<file path="src/rtl/opendap_swd_host.sv">
`default_nettype none
// ============================================================================
//  Module      : opendap_swd_host
//  Description : SWD host serial engine. Executes one command at a time
//                (DP/AP transfer, line reset, idle clocks, no-op), generates
//                SWCLK from clk, serialises header/write data and samples
//                ACK/read data/parity from the target SW-DP.
//  Revision    : 1.0 - initial release
// ============================================================================
module opendap_swd_host #(
    parameter int DIV_W = 8
) (
    input  logic             clk,
    input  logic             rst_n,
    input  logic [DIV_W-1:0] clkdiv,
    input  logic             cmd_valid,
    output logic             cmd_ready,
    input  logic [1:0]       cmd_op,
    input  logic             cmd_ap_ndp,
    input  logic             cmd_r_nw,
    input  logic [1:0]       cmd_addr,
    input  logic [31:0]      cmd_wdata,
    output logic             rsp_valid,
    output logic [2:0]       rsp_ack,
    output logic [31:0]      rsp_rdata,
    output logic             rsp_parity_err,
    output logic             swclk,
    output logic             swdo,
    output logic             swdo_en,
    input  logic             swdi
);

    localparam logic [3:0] S_IDLE    = 4'd0;
    localparam logic [3:0] S_HDR     = 4'd1;
    localparam logic [3:0] S_TRN1    = 4'd2;
    localparam logic [3:0] S_ACK     = 4'd3;
    localparam logic [3:0] S_RDATA   = 4'd4;
    localparam logic [3:0] S_TRN2    = 4'd5;
    localparam logic [3:0] S_WDATA   = 4'd6;
    localparam logic [3:0] S_LRST    = 4'd7;
    localparam logic [3:0] S_IDLECLK = 4'd8;

    localparam logic [1:0] OP_XFER = 2'b00;
    localparam logic [1:0] OP_LRST = 2'b01;
    localparam logic [1:0] OP_IDLE = 2'b10;

    logic [3:0]       state;
    logic [DIV_W-1:0] div;        // divider latched at accept
    logic [DIV_W-1:0] phase_cnt;  // clk cycles elapsed in current SWCLK phase
    logic [5:0]       bit_cnt;    // bit index within current state
    logic [31:0]      shreg;      // write data out / read data in / idle count
    logic             par;        // running parity (read check or write parity)
    logic [2:0]       ack;
    logic             ap_ndp;
    logic             r_nw;
    logic [1:0]       addr;

    logic [7:0]       hdr;
    logic             phase_end;
    logic             rise;
    logic             fall;
    logic             ack_ok;
    logic             last_bit;
    logic             done;
    logic             imm_done;

    // Request header, bit 0 goes on the wire first: start, APnDP, RnW, A2, A3,
    // parity, stop, park.
    assign hdr = {1'b1, 1'b0, ap_ndp ^ r_nw ^ addr[0] ^ addr[1],
                  addr[1], addr[0], r_nw, ap_ndp, 1'b1};

    assign phase_end = (state != S_IDLE) && (phase_cnt == div);
    assign rise      = phase_end && !swclk;   // end of low phase: sample swdi
    assign fall      = phase_end &&  swclk;   // end of high phase: next bit
    assign ack_ok    = (ack == 3'b001);
    assign cmd_ready = (state == S_IDLE);
    assign done      = fall && last_bit;

    // Commands that finish without producing any SWCLK cycle.
    assign imm_done  = (cmd_op == 2'b11) ||
                       ((cmd_op == OP_IDLE) && (cmd_wdata[7:0] == 8'd0));

    // Decide whether the bit currently on the wire is the final one of the command.
    always_comb begin
        last_bit = 1'b0;
        case (state)
            S_TRN2:    last_bit = !(ack_ok && !r_nw);
            S_WDATA:   last_bit = (bit_cnt == 6'd32);
            S_LRST:    last_bit = (bit_cnt == 6'd51);
            S_IDLECLK: last_bit = (shreg[7:0] == 8'd1);
            default:   last_bit = 1'b0;
        endcase
    end

    // Main sequencer: command accept, SWCLK phase timing, bit shifting and response.
    always_ff @(posedge clk or negedge rst_n) begin
        if (!rst_n) begin
            state          <= S_IDLE;
            div            <= '0;
            phase_cnt      <= '0;
            bit_cnt        <= '0;
            shreg          <= '0;
            par            <= 1'b0;
            ack            <= '0;
            ap_ndp         <= 1'b0;
            r_nw           <= 1'b0;
            addr           <= '0;
            swclk          <= 1'b0;
            swdo           <= 1'b0;
            swdo_en        <= 1'b0;
            rsp_valid      <= 1'b0;
            rsp_ack        <= '0;
            rsp_rdata      <= '0;
            rsp_parity_err <= 1'b0;
        end else begin
            rsp_valid <= 1'b0;
            if (state == S_IDLE) begin
                if (cmd_valid) begin
                    div       <= clkdiv;
                    phase_cnt <= '0;
                    swclk     <= 1'b0;
                    bit_cnt   <= '0;
                    ap_ndp    <= cmd_ap_ndp;
                    r_nw      <= cmd_r_nw;
                    addr      <= cmd_addr;
                    shreg     <= cmd_wdata;
                    par       <= 1'b0;
                    ack       <= '0;
                    swdo_en   <= 1'b1;
                    swdo      <= 1'b0;
                    if (imm_done) begin
                        rsp_valid      <= 1'b1;
                        rsp_ack        <= '0;
                        rsp_rdata      <= '0;
                        rsp_parity_err <= 1'b0;
                    end else if (cmd_op == OP_XFER) begin
                        state <= S_HDR;
                        swdo  <= 1'b1;   // start bit
                    end else if (cmd_op == OP_LRST) begin
                        state <= S_LRST;
                        swdo  <= 1'b1;
                    end else begin
                        state <= S_IDLECLK;
                    end
                end
            end else begin
                if (phase_end) begin
                    phase_cnt <= '0;
                    swclk     <= !swclk;
                end else begin
                    phase_cnt <= phase_cnt + DIV_W'(1);
                end

                if (rise) begin
                    case (state)
                        S_ACK: ack[bit_cnt[1:0]] <= swdi;
                        S_RDATA: begin
                            // Data bits shift in LSB first; parity bit only
                            // folds into the running check.
                            if (bit_cnt < 6'd32) begin
                                shreg <= {swdi, shreg[31:1]};
                            end
                            par <= par ^ swdi;
                        end
                        default: ;
                    endcase
                end

                if (done) begin
                    state          <= S_IDLE;
                    swdo_en        <= 1'b1;
                    swdo           <= 1'b0;
                    rsp_valid      <= 1'b1;
                    rsp_ack        <= ((state == S_TRN2) || (state == S_WDATA)) ? ack : 3'b000;
                    rsp_rdata      <= ((state == S_TRN2) && ack_ok && r_nw) ? shreg : 32'd0;
                    rsp_parity_err <= (state == S_TRN2) && ack_ok && r_nw && par;
                end else if (fall) begin
                    case (state)
                        S_HDR: begin
                            if (bit_cnt == 6'd7) begin
                                state   <= S_TRN1;
                                bit_cnt <= '0;
                                swdo_en <= 1'b0;
                                swdo    <= 1'b0;
                            end else begin
                                bit_cnt <= bit_cnt + 6'd1;
                                swdo    <= hdr[bit_cnt[2:0] + 3'd1];
                            end
                        end
                        S_TRN1: begin
                            state   <= S_ACK;
                            bit_cnt <= '0;
                        end
                        S_ACK: begin
                            if (bit_cnt == 6'd2) begin
                                bit_cnt <= '0;
                                if (ack_ok && r_nw) begin
                                    state <= S_RDATA;
                                    shreg <= '0;
                                    par   <= 1'b0;
                                end else begin
                                    state <= S_TRN2;
                                end
                            end else begin
                                bit_cnt <= bit_cnt + 6'd1;
                            end
                        end
                        S_RDATA: begin
                            if (bit_cnt == 6'd32) begin
                                state <= S_TRN2;
                            end else begin
                                bit_cnt <= bit_cnt + 6'd1;
                            end
                        end
                        S_TRN2: begin
                            // Only an OK write gets here without completing.
                            state   <= S_WDATA;
                            bit_cnt <= '0;
                            swdo_en <= 1'b1;
                            swdo    <= shreg[0];
                            par     <= ^shreg;
                        end
                        S_WDATA: begin
                            bit_cnt <= bit_cnt + 6'd1;
                            if (bit_cnt == 6'd31) begin
                                swdo <= par;
                            end else begin
                                swdo  <= shreg[1];
                                shreg <= {1'b0, shreg[31:1]};
                            end
                        end
                        S_LRST: bit_cnt <= bit_cnt + 6'd1;
                        S_IDLECLK: shreg[7:0] <= shreg[7:0] - 8'd1;
                        default: ;
                    endcase
                end
            end
        end
    end

endmodule
`default_nettype wire

</file>
<file path="config.mk">
export PLATFORM = asap7
export DESIGN_NAME = opendap_swd_host
export DESIGN_NICKNAME = d
export VERILOG_FILES = /design/src/rtl/opendap_swd_host.sv
export SDC_FILE = /design/constraint.sdc
export NUM_CORES = 1
export LEC_CHECK = 0
export BUFFER_PORTS_ARGS = -buffer_cell BUFx2_ASAP7_75t_R
export CAP_MARGIN = 40
export CORE_MARGIN = 2
export CORE_UTILIZATION = 54
export CORNER = BC
export DETAILED_ROUTE_END_ITERATION = 8
export PLACE_DENSITY = 0.79
export SLEW_MARGIN = 20
export SYNTH_ARGS = -nofsm -noshare
export SYNTH_HDL_FRONTEND = slang
export SYNTH_SLANG_ARGS = --single-unit
</file>
<file path="constraint.sdc">
# times in ps, capacitances in fF
create_clock -name clk -period 280 [get_ports clk]
set_clock_uncertainty 20 [all_clocks]
set_input_delay 28 -clock clk [delete_from_list [all_inputs] [get_ports clk]]
set_output_delay 28 -clock clk [all_outputs]
set_load 2 [all_outputs]
</file>
==> results.md, run 1 <==
* Crit. End Element: register
* Share of cells above drive strength 1 at 0.395
* Post-synthesis sequential area ratio at 0.396
* Post-Syn Area at ~100 um^2
* Post-DP Area at 118 um^2
* Worst Path Max Fanout at 19
* Die width at roughly 18 um
* Main area contributors after synthesis: DFFASRHQNx1 (40%), AO21x1 (7.3%), OAI21x1 (5.6%)
* DRT iter0 DRCs at 207
* Post-Route Setup TNS at 0 ps
* Die Area at about 310 um^2
* Antenna cells at 0
* Remaining antenna violation count at 0
* Final Util at 0.695
* CP required at approximately 300 ps
* Worst Setup Start Kind: register
* I/O Pins at just over 90
* CTS buffer count at 9
* CTS Sinks at 106
* Layout Cell Area excl Fill at 128 um^2
* Clock H-tree levels at 3
* Max Freq at 3620 MHz
* Row cnt at 50
* Chip height at ~18 um
* CTS tree: done
* Cell Pwr Density at 6350 nW/um^2
* Worst hold-check path type: input port to register
* Cells after Synth at 751
* Slew @ Worst Pin at ~120 ps
* HPWL after DPL at around 1.7 mm
* Final setup vio count at 0
* Overall power at 0.814 mW
* Largest net degree at the start of global routing at 66
* Finished Layout Cells at approximately 1200
* Largest family of logic cells by synthesized area: compound AO/OA/AOI/OAI gates
* Simple-gate share of the synthesized area at 0.189
* Fin crit share at 0.986
* Static leakage at about 87 nW
* Share of the synthesized area in the top cell type at 0.396
* Worst Path Arrival at slightly below 300 ps
* Slew HR at 0.631
* First-pass GRT wire length at around 3.7 mm
* VDD IR-drop max at 3.21 mV
* Vias per inst at 6.93
* 1st-pass router iterations at 4
* Seq cells post-synth at 106
* Max Slew Vio Count at 0
* YS warnings at 1
* Status: completed
* Most common cell after layout, fill and taps aside: BUFx2
* Vias in the first global route at roughly 7500
* Most frequent cells in the layout: BUFx2 (195), DFFASRHQNx1 (106), TIEHIx1 (106)
* Clock-pin slew on the worst setup and hold paths at approximately 26 ps
* Core footprint at 184 um^2
* Area grow syn2layout at 26.3%
* Layout fillers at 982
* GRT Resource Usage Total at 0.0895
* DP Cell Count at ~1100
* Most used DFF post-synth: DFFASRHQNx1
* Routed Wire Length at around 2.4 mm
* Async SR Flop Fraction at 1.00
* Fin. Hold Viols at 0
* Final Critical Period at about 280 ps
* Compound-Gate Fraction of Synth Area at 0.252
* Drt drc at 0
* Library cells used by synthesis at 46
* Clock Path Buffers at 2
* CP Class: register to register
* Grt total ovfl at 0
* Post-Syn Area per Cell at 0.135 um^2
* Average wire per standard cell at 1.98 um
* Initial Util at 0.551
* Nets at approximately 1100
* Vias at 8223
* RSZ-0062 raised after global routing: true
* I/O Buffers at 90
* Max-cap violations at 0
* CTS root buf: BUFx4
* Worst-Skew Late Latency at 52 ps
* Adder-Cell Fraction of Synth Area at 0
* Gpl congestion at 0.592
* Xor/xnor share of the synthesized area at 0.0728
* Area leader, netlist: DFFASRHQNx1
-- final timing paths --
kind | start | slack (ps) | endpoint | cells past startpoint
max | div[3] | 4 | shreg[14] | 9
min | clkdiv[0] | 2 | div[0] | 5
max reg2reg | div[3] | 4 | shreg[14] | 9
min reg2reg | rsp_rdata[18] | 18 | rsp_rdata[18] | 1
max in group asynchronous | rst_n | 164 | bit_cnt[3] | 7
min in group asynchronous | rst_n | 5 | rsp_rdata[24] | 6
-- timing repair --
action,4_1_cts,5_1_grt
setup endpoints to repair,2,39
hold buffers,103,2
pin swaps,0,2
hold endpoints to repair,158,2
setup buffers,0,6
resized for setup,1,3
-- per-stage QoR --
step / setup WS [ps] / hold slack, ps
final: 3.83 / 2.41
after global routing: -0.213 / 0.125
after CTS: 4.96 / 0.129
after detailed placement: 4.58 / 10.9
after global placement: 6.56 / 11.1
after floorplan: -8.50 / -8.90
-- kinds of logic after synthesis --
group                  count (synthesis)
AO/OA/AOI/OAI                        239
XOR/XNOR                              46
buffers and inverters                154
flip-flops                           106
other                                  1
AND/OR/NAND/NOR                      205
-- cell usage after synthesis (22+ instances only) --
cell,count
AND2x2,22
AO21x1,85
AO32x1,25
BUFx2,40
DFFASRHQNx1,106
INVx1,98
NOR2x1,34
OA21x2,30
OAI21x1,49
OR3x1,50
XNOR2x2,33
-- report_power, final --
part           switching [mW]  total [mW]  internal (mW)
registers                   0       0.405          0.405
logic                  0.0441      0.0836         0.0395
clock network           0.224       0.326          0.102
total                   0.268       0.814          0.546
-- metal layers --
layer | wire, um | part of all wire | vias to the layer above | GRT usage
M7 | 0 | 0 | - | 0
M6 | 0 | 0 | 0 | 0
M5 | 74 | 0.031 | 0 | 0.0239
M4 | 259 | 0.11 | 71 | 0.0192
M3 | 1220 | 0.52 | 572 | 0.191
M2 | 802 | 0.34 | 4436 | 0.198
M1 | - | - | 3144 | -
-- state kept, by name, indices dropped and copies added (netlist names), 2 cells and up --
signal	cells
ack	3
rsp_rdata	32
shreg	32
div	8
addr	2
phase_cnt	8
state	4
bit_cnt	6
rsp_ack	3
-- critical path, stage by stage (launching register included) --
cell         delay (ps)
DFFASRHQNx1          49
XOR2x2               23
OR4x1                31
BUFx3                23
NOR2x1               12
AND3x1               21
AO32x1               21
BUFx6f               17
AO32x1               24
AO21x1               13
-- area by class of cell --
cell class                 instances  area [um^2]  area share
timing repair buffer             269         21.6       0.168
inverter                         100         4.42      0.0344
tap                              100         2.92      0.0227
tie                              106         4.64      0.0361
sequential                       106         40.2       0.313
clock buffer                       9        0.919     0.00716
clock inverter                     7         1.37      0.0107
multi-input combinational        490         52.3       0.407
(Power assumes the default switching activity.)
==> inputs of run 2 (changes only) <==
Settings changed: CORE_UTILIZATION 54 to 45, PLACE_DENSITY 0.79 to 0.68, SETUP_SLACK_MARGIN set to 50.0.
==> run 2 against run 1 <==
Net effect:
- the run now ends with negative hold slack unresolved
- highest routed layer unchanged
- core utilization is 7.9 points lower
- maximum frequency is 0.80% higher
- sequential share of layout area down 2.0 points
- setup slack better by 2.2 ps
- combinational power is essentially flat
- routed wire length rose by 11%
- final area grew 6.8%
- clock power increased by 5%
- first-iteration DRC count up 5.8%
- cell count up 5.2%
==> results.md, run 2 (same netlist as run 1, synthesis figures left out) <==
* Reg-to-Reg End: shreg[25]
* Max Slew Vio Count at 0 (unchanged)
* Worst hold-check path type: input port to asynchronous set/reset pin
* Failing checks: negative hold slack
* Register-to-Register Path Depth at 10 (+1)
* CTS tree: done
* Static leakage at 102 nW (+17%)
* Worst Path Arrival at 302 ps (+8 ps)
* Reg power frac at 0.488 (-0.009)
* Slowest CP cell: DFFASRHQNx1
* Worst Setup Start Kind: register
* Clock-pin slew on the worst setup and hold paths at 31 ps (+5 ps)
* CP Depth at 10 (+1)
* Worst-Skew Late Latency at 54 ps (+2 ps)
* I/O Pins at 91 (unchanged)
* Grt total ovfl at 0 (unchanged)
* Switch share at 0.318 (-0.0108)
* Final Critical Period at 274 ps (-2.18 ps)
* Area grow syn2layout at 34.9%
* VDD IR-drop max at 2.48 mV (-23%)
* Crit Reg-Reg Startpoint: state[2]
* Fin crit share at 0.979 (-0.00780)
* Max Freq at 3650 MHz (+0.80%)
* Chip height at 19.0 um (+7.4%)
* NetSw at 0.264 mW (-1.5%)
* Slew HR at 0.692 (+0.0611)
* Clock Path Buffers at 2 (unchanged)
* CP Class: register to register
* Most used cell along the critical path: AO21x2
* Crit path capture: shreg[25]
* Vias in the first global route at 7703 (+2.8%)
* DRT iter0 DRCs at 219 (+5.8%)
* Most common cell after layout, fill and taps aside: BUFx2
* Clock power share at 0.411 (+0.011)
* Die width at 19.0 um (+7.4%)
* Fin. Hold Viols at 1 (+1)
* 1st-pass router iterations at 4 (unchanged)
* Largest regs: rsp_rdata (32), shreg (32)
* Share of cells above drive strength 1 at 0.438 (+0.0434)
* Core footprint at 222 um^2 (+20%)
* I/O Buffers at 90 (unchanged)
* CP Cell Sequence: AND2x4, NAND2x2, INVx3, OR2x2, OR3x2, OR3x1, OR4x1, AO21x2, BUFx6f, AO21x2
* Routed wl M4 at 240 um (-7.3%)
* Max stage delay on crit path at 53 ps (+4 ps)
* Average wire per standard cell at 2.09 um (+5.5%)
* DR WL M3 at 1.33 mm (+9.4%)
* Antenna cells at 0 (unchanged)
* Routed Wire Length at 2.61 mm (+11%)
* Die Area at 362 um^2 (+15%)
* M2 wire length at 947 um (+18%)
* Overall power at 0.830 mW (+1.9%)
* Drt drc at 0 (unchanged)
* Max-cap violations at 0 (unchanged)
* Top sig layer: M5
* Worst Path Max Fanout at 6 (-13)
* Status: finished, violations left
* Row cnt at 55 (+10%)
* Fin worst setup slack at 6.01 ps (+2.18 ps)
* RSZ-0062 raised after global routing: true
* Nets at 1184 (+4.6%)
* Most frequent cells in the layout: BUFx2 (193), DFFASRHQNx1 (106), TIEHIx1 (106)
* CTS Sinks at 106 (unchanged)
* Minimum hold slack at -1.28 ps (-3.69 ps)
* Setup WS pre-CTS at 6.26 ps (+1.68 ps)
* Cell Pwr Density at 6060 nW/um^2 (-4.6%)
* Layout fillers at 1199 (+22%)
* Gpl congestion at 0.588 (-0.64%)
* Largest net degree at the start of global routing at 46 (-30%)
* Internal power at 0.566 mW (+3.5%)
* First-pass GRT wire length at 4.02 mm (+7.3%)
* Final setup vio count at 0 (unchanged)
* Critical Path Start: state[2]
* Initial Util at 0.457 (-0.0934)
* CTS buffer count at 9 (unchanged)
* CP required at 308 ps (+10 ps)
* Reg2reg setup slack at 6 ps (+2 ps)
* Vias per inst at 6.84 (-1.3%)
* Clock H-tree levels at 3 (unchanged)
* CP Buf/Inv Count at 2 (unchanged)
* Logic pwr share at 0.101 (-0.002)
* HPWL after DPL at 1.81 mm (+4.2%)
* Vias at 8539 (+3.8%)
* Slew @ Worst Pin at 98.5 ps (-19.6 ps)
* Delay-heaviest family, CP: simple AND/OR/NAND/NOR gates
* Crit. End Element: register
* CTS root buf: BUFx4
* GRT Resource Usage Total at 0.0839 (-0.00560)
* Remaining antenna violation count at 0 (unchanged)
run 2: changes by cell type in the layout (fill, tap and decap cells not counted), moves of 4 or more:
cell     delta
INVx1       -6
BUFx12f     +6
BUFx6f     +26
AND2x2      -4
BUFx3      +14
run 2: per-layer routing:
| metal | vias to the layer above | track usage |
|---|---|---|
| M1 | 3247 | - |
| M2 | 4666 | 0.190 |
| M3 | 553 | 0.176 |
| M4 | 73 | 0.0173 |
| M5 | 0 | 0.0224 |
| M6 | 0 | 0 |
| M7 | - | 0 |
run 2: what timing repair did:
item	4_1_cts	5_1_grt
pin swaps	40	17
gates resized for setup	65	31
setup buffers	33	23
setup endpoints to repair	91	104
gates cloned	9	2
hold buffers	103	0
endpoints found under the hold margin	79	0
run 2: tightest hold or removal path, delay by kind of cell:
family                 cells  cell delay, ps
buffers and inverters      5              70
run 2: layout make-up:
class	count	area (um^2)	area share
repair buffers	318	28.6	0.209
flip-flops and latches	106	40.2	0.293
multi-input cells	491	53.5	0.391
well taps	110	3.21	0.0234
tie cells	106	4.64	0.0338
clock buffers	10	1.15	0.00841
repair inverters	2	0.233	0.00170
inverters	100	4.71	0.0344
clock inverters	6	0.816	0.00596
run 2: power by group through the flow:
stage | clock network (mW) | registers, mW | logic (mW)
final | 0.341 | 0.405 | 0.0837
after global routing | 0.355 | 0.405 | 0.0886
after CTS | 0.342 | 0.405 | 0.0829
after detailed placement | 0 | 0.419 | 0.0548
after global placement | 0 | 0.419 | 0.0549
after floorplan | 0 | 0.418 | 0.0238
run 2: how the worst min path moves through the flow:
stage	start	endpoint	slack, ps	cells past startpoint
after floorplan	rst_n	ack[0]	-9	0
after global placement	rsp_rdata[27]	rsp_rdata[27]	18	1
after detailed placement	rsp_ack[2]	rsp_ack[2]	18	1
after CTS	cmd_ap_ndp	ap_ndp	0.1	5
after global routing	clkdiv[2]	div[2]	0.006	5
final	rst_n	rsp_rdata[20]	-1	5
run 2: through the flow:
| step | cell area [um^2] | instances | setup TNS, ps | util |
|---|---|---|---|---|
| global route | 137 | 1249 | 0 | 0.617 |
| finish | 137 | 1249 | 0 | 0.617 |
| CTS | 134 | 1224 | 0 | 0.602 |
| detailed placement | 118 | 1063 | 0 | 0.530 |
| global placement | 118 | 1063 | 0 | 0.530 |
| floorplan | 108 | 856 | -101 | - |
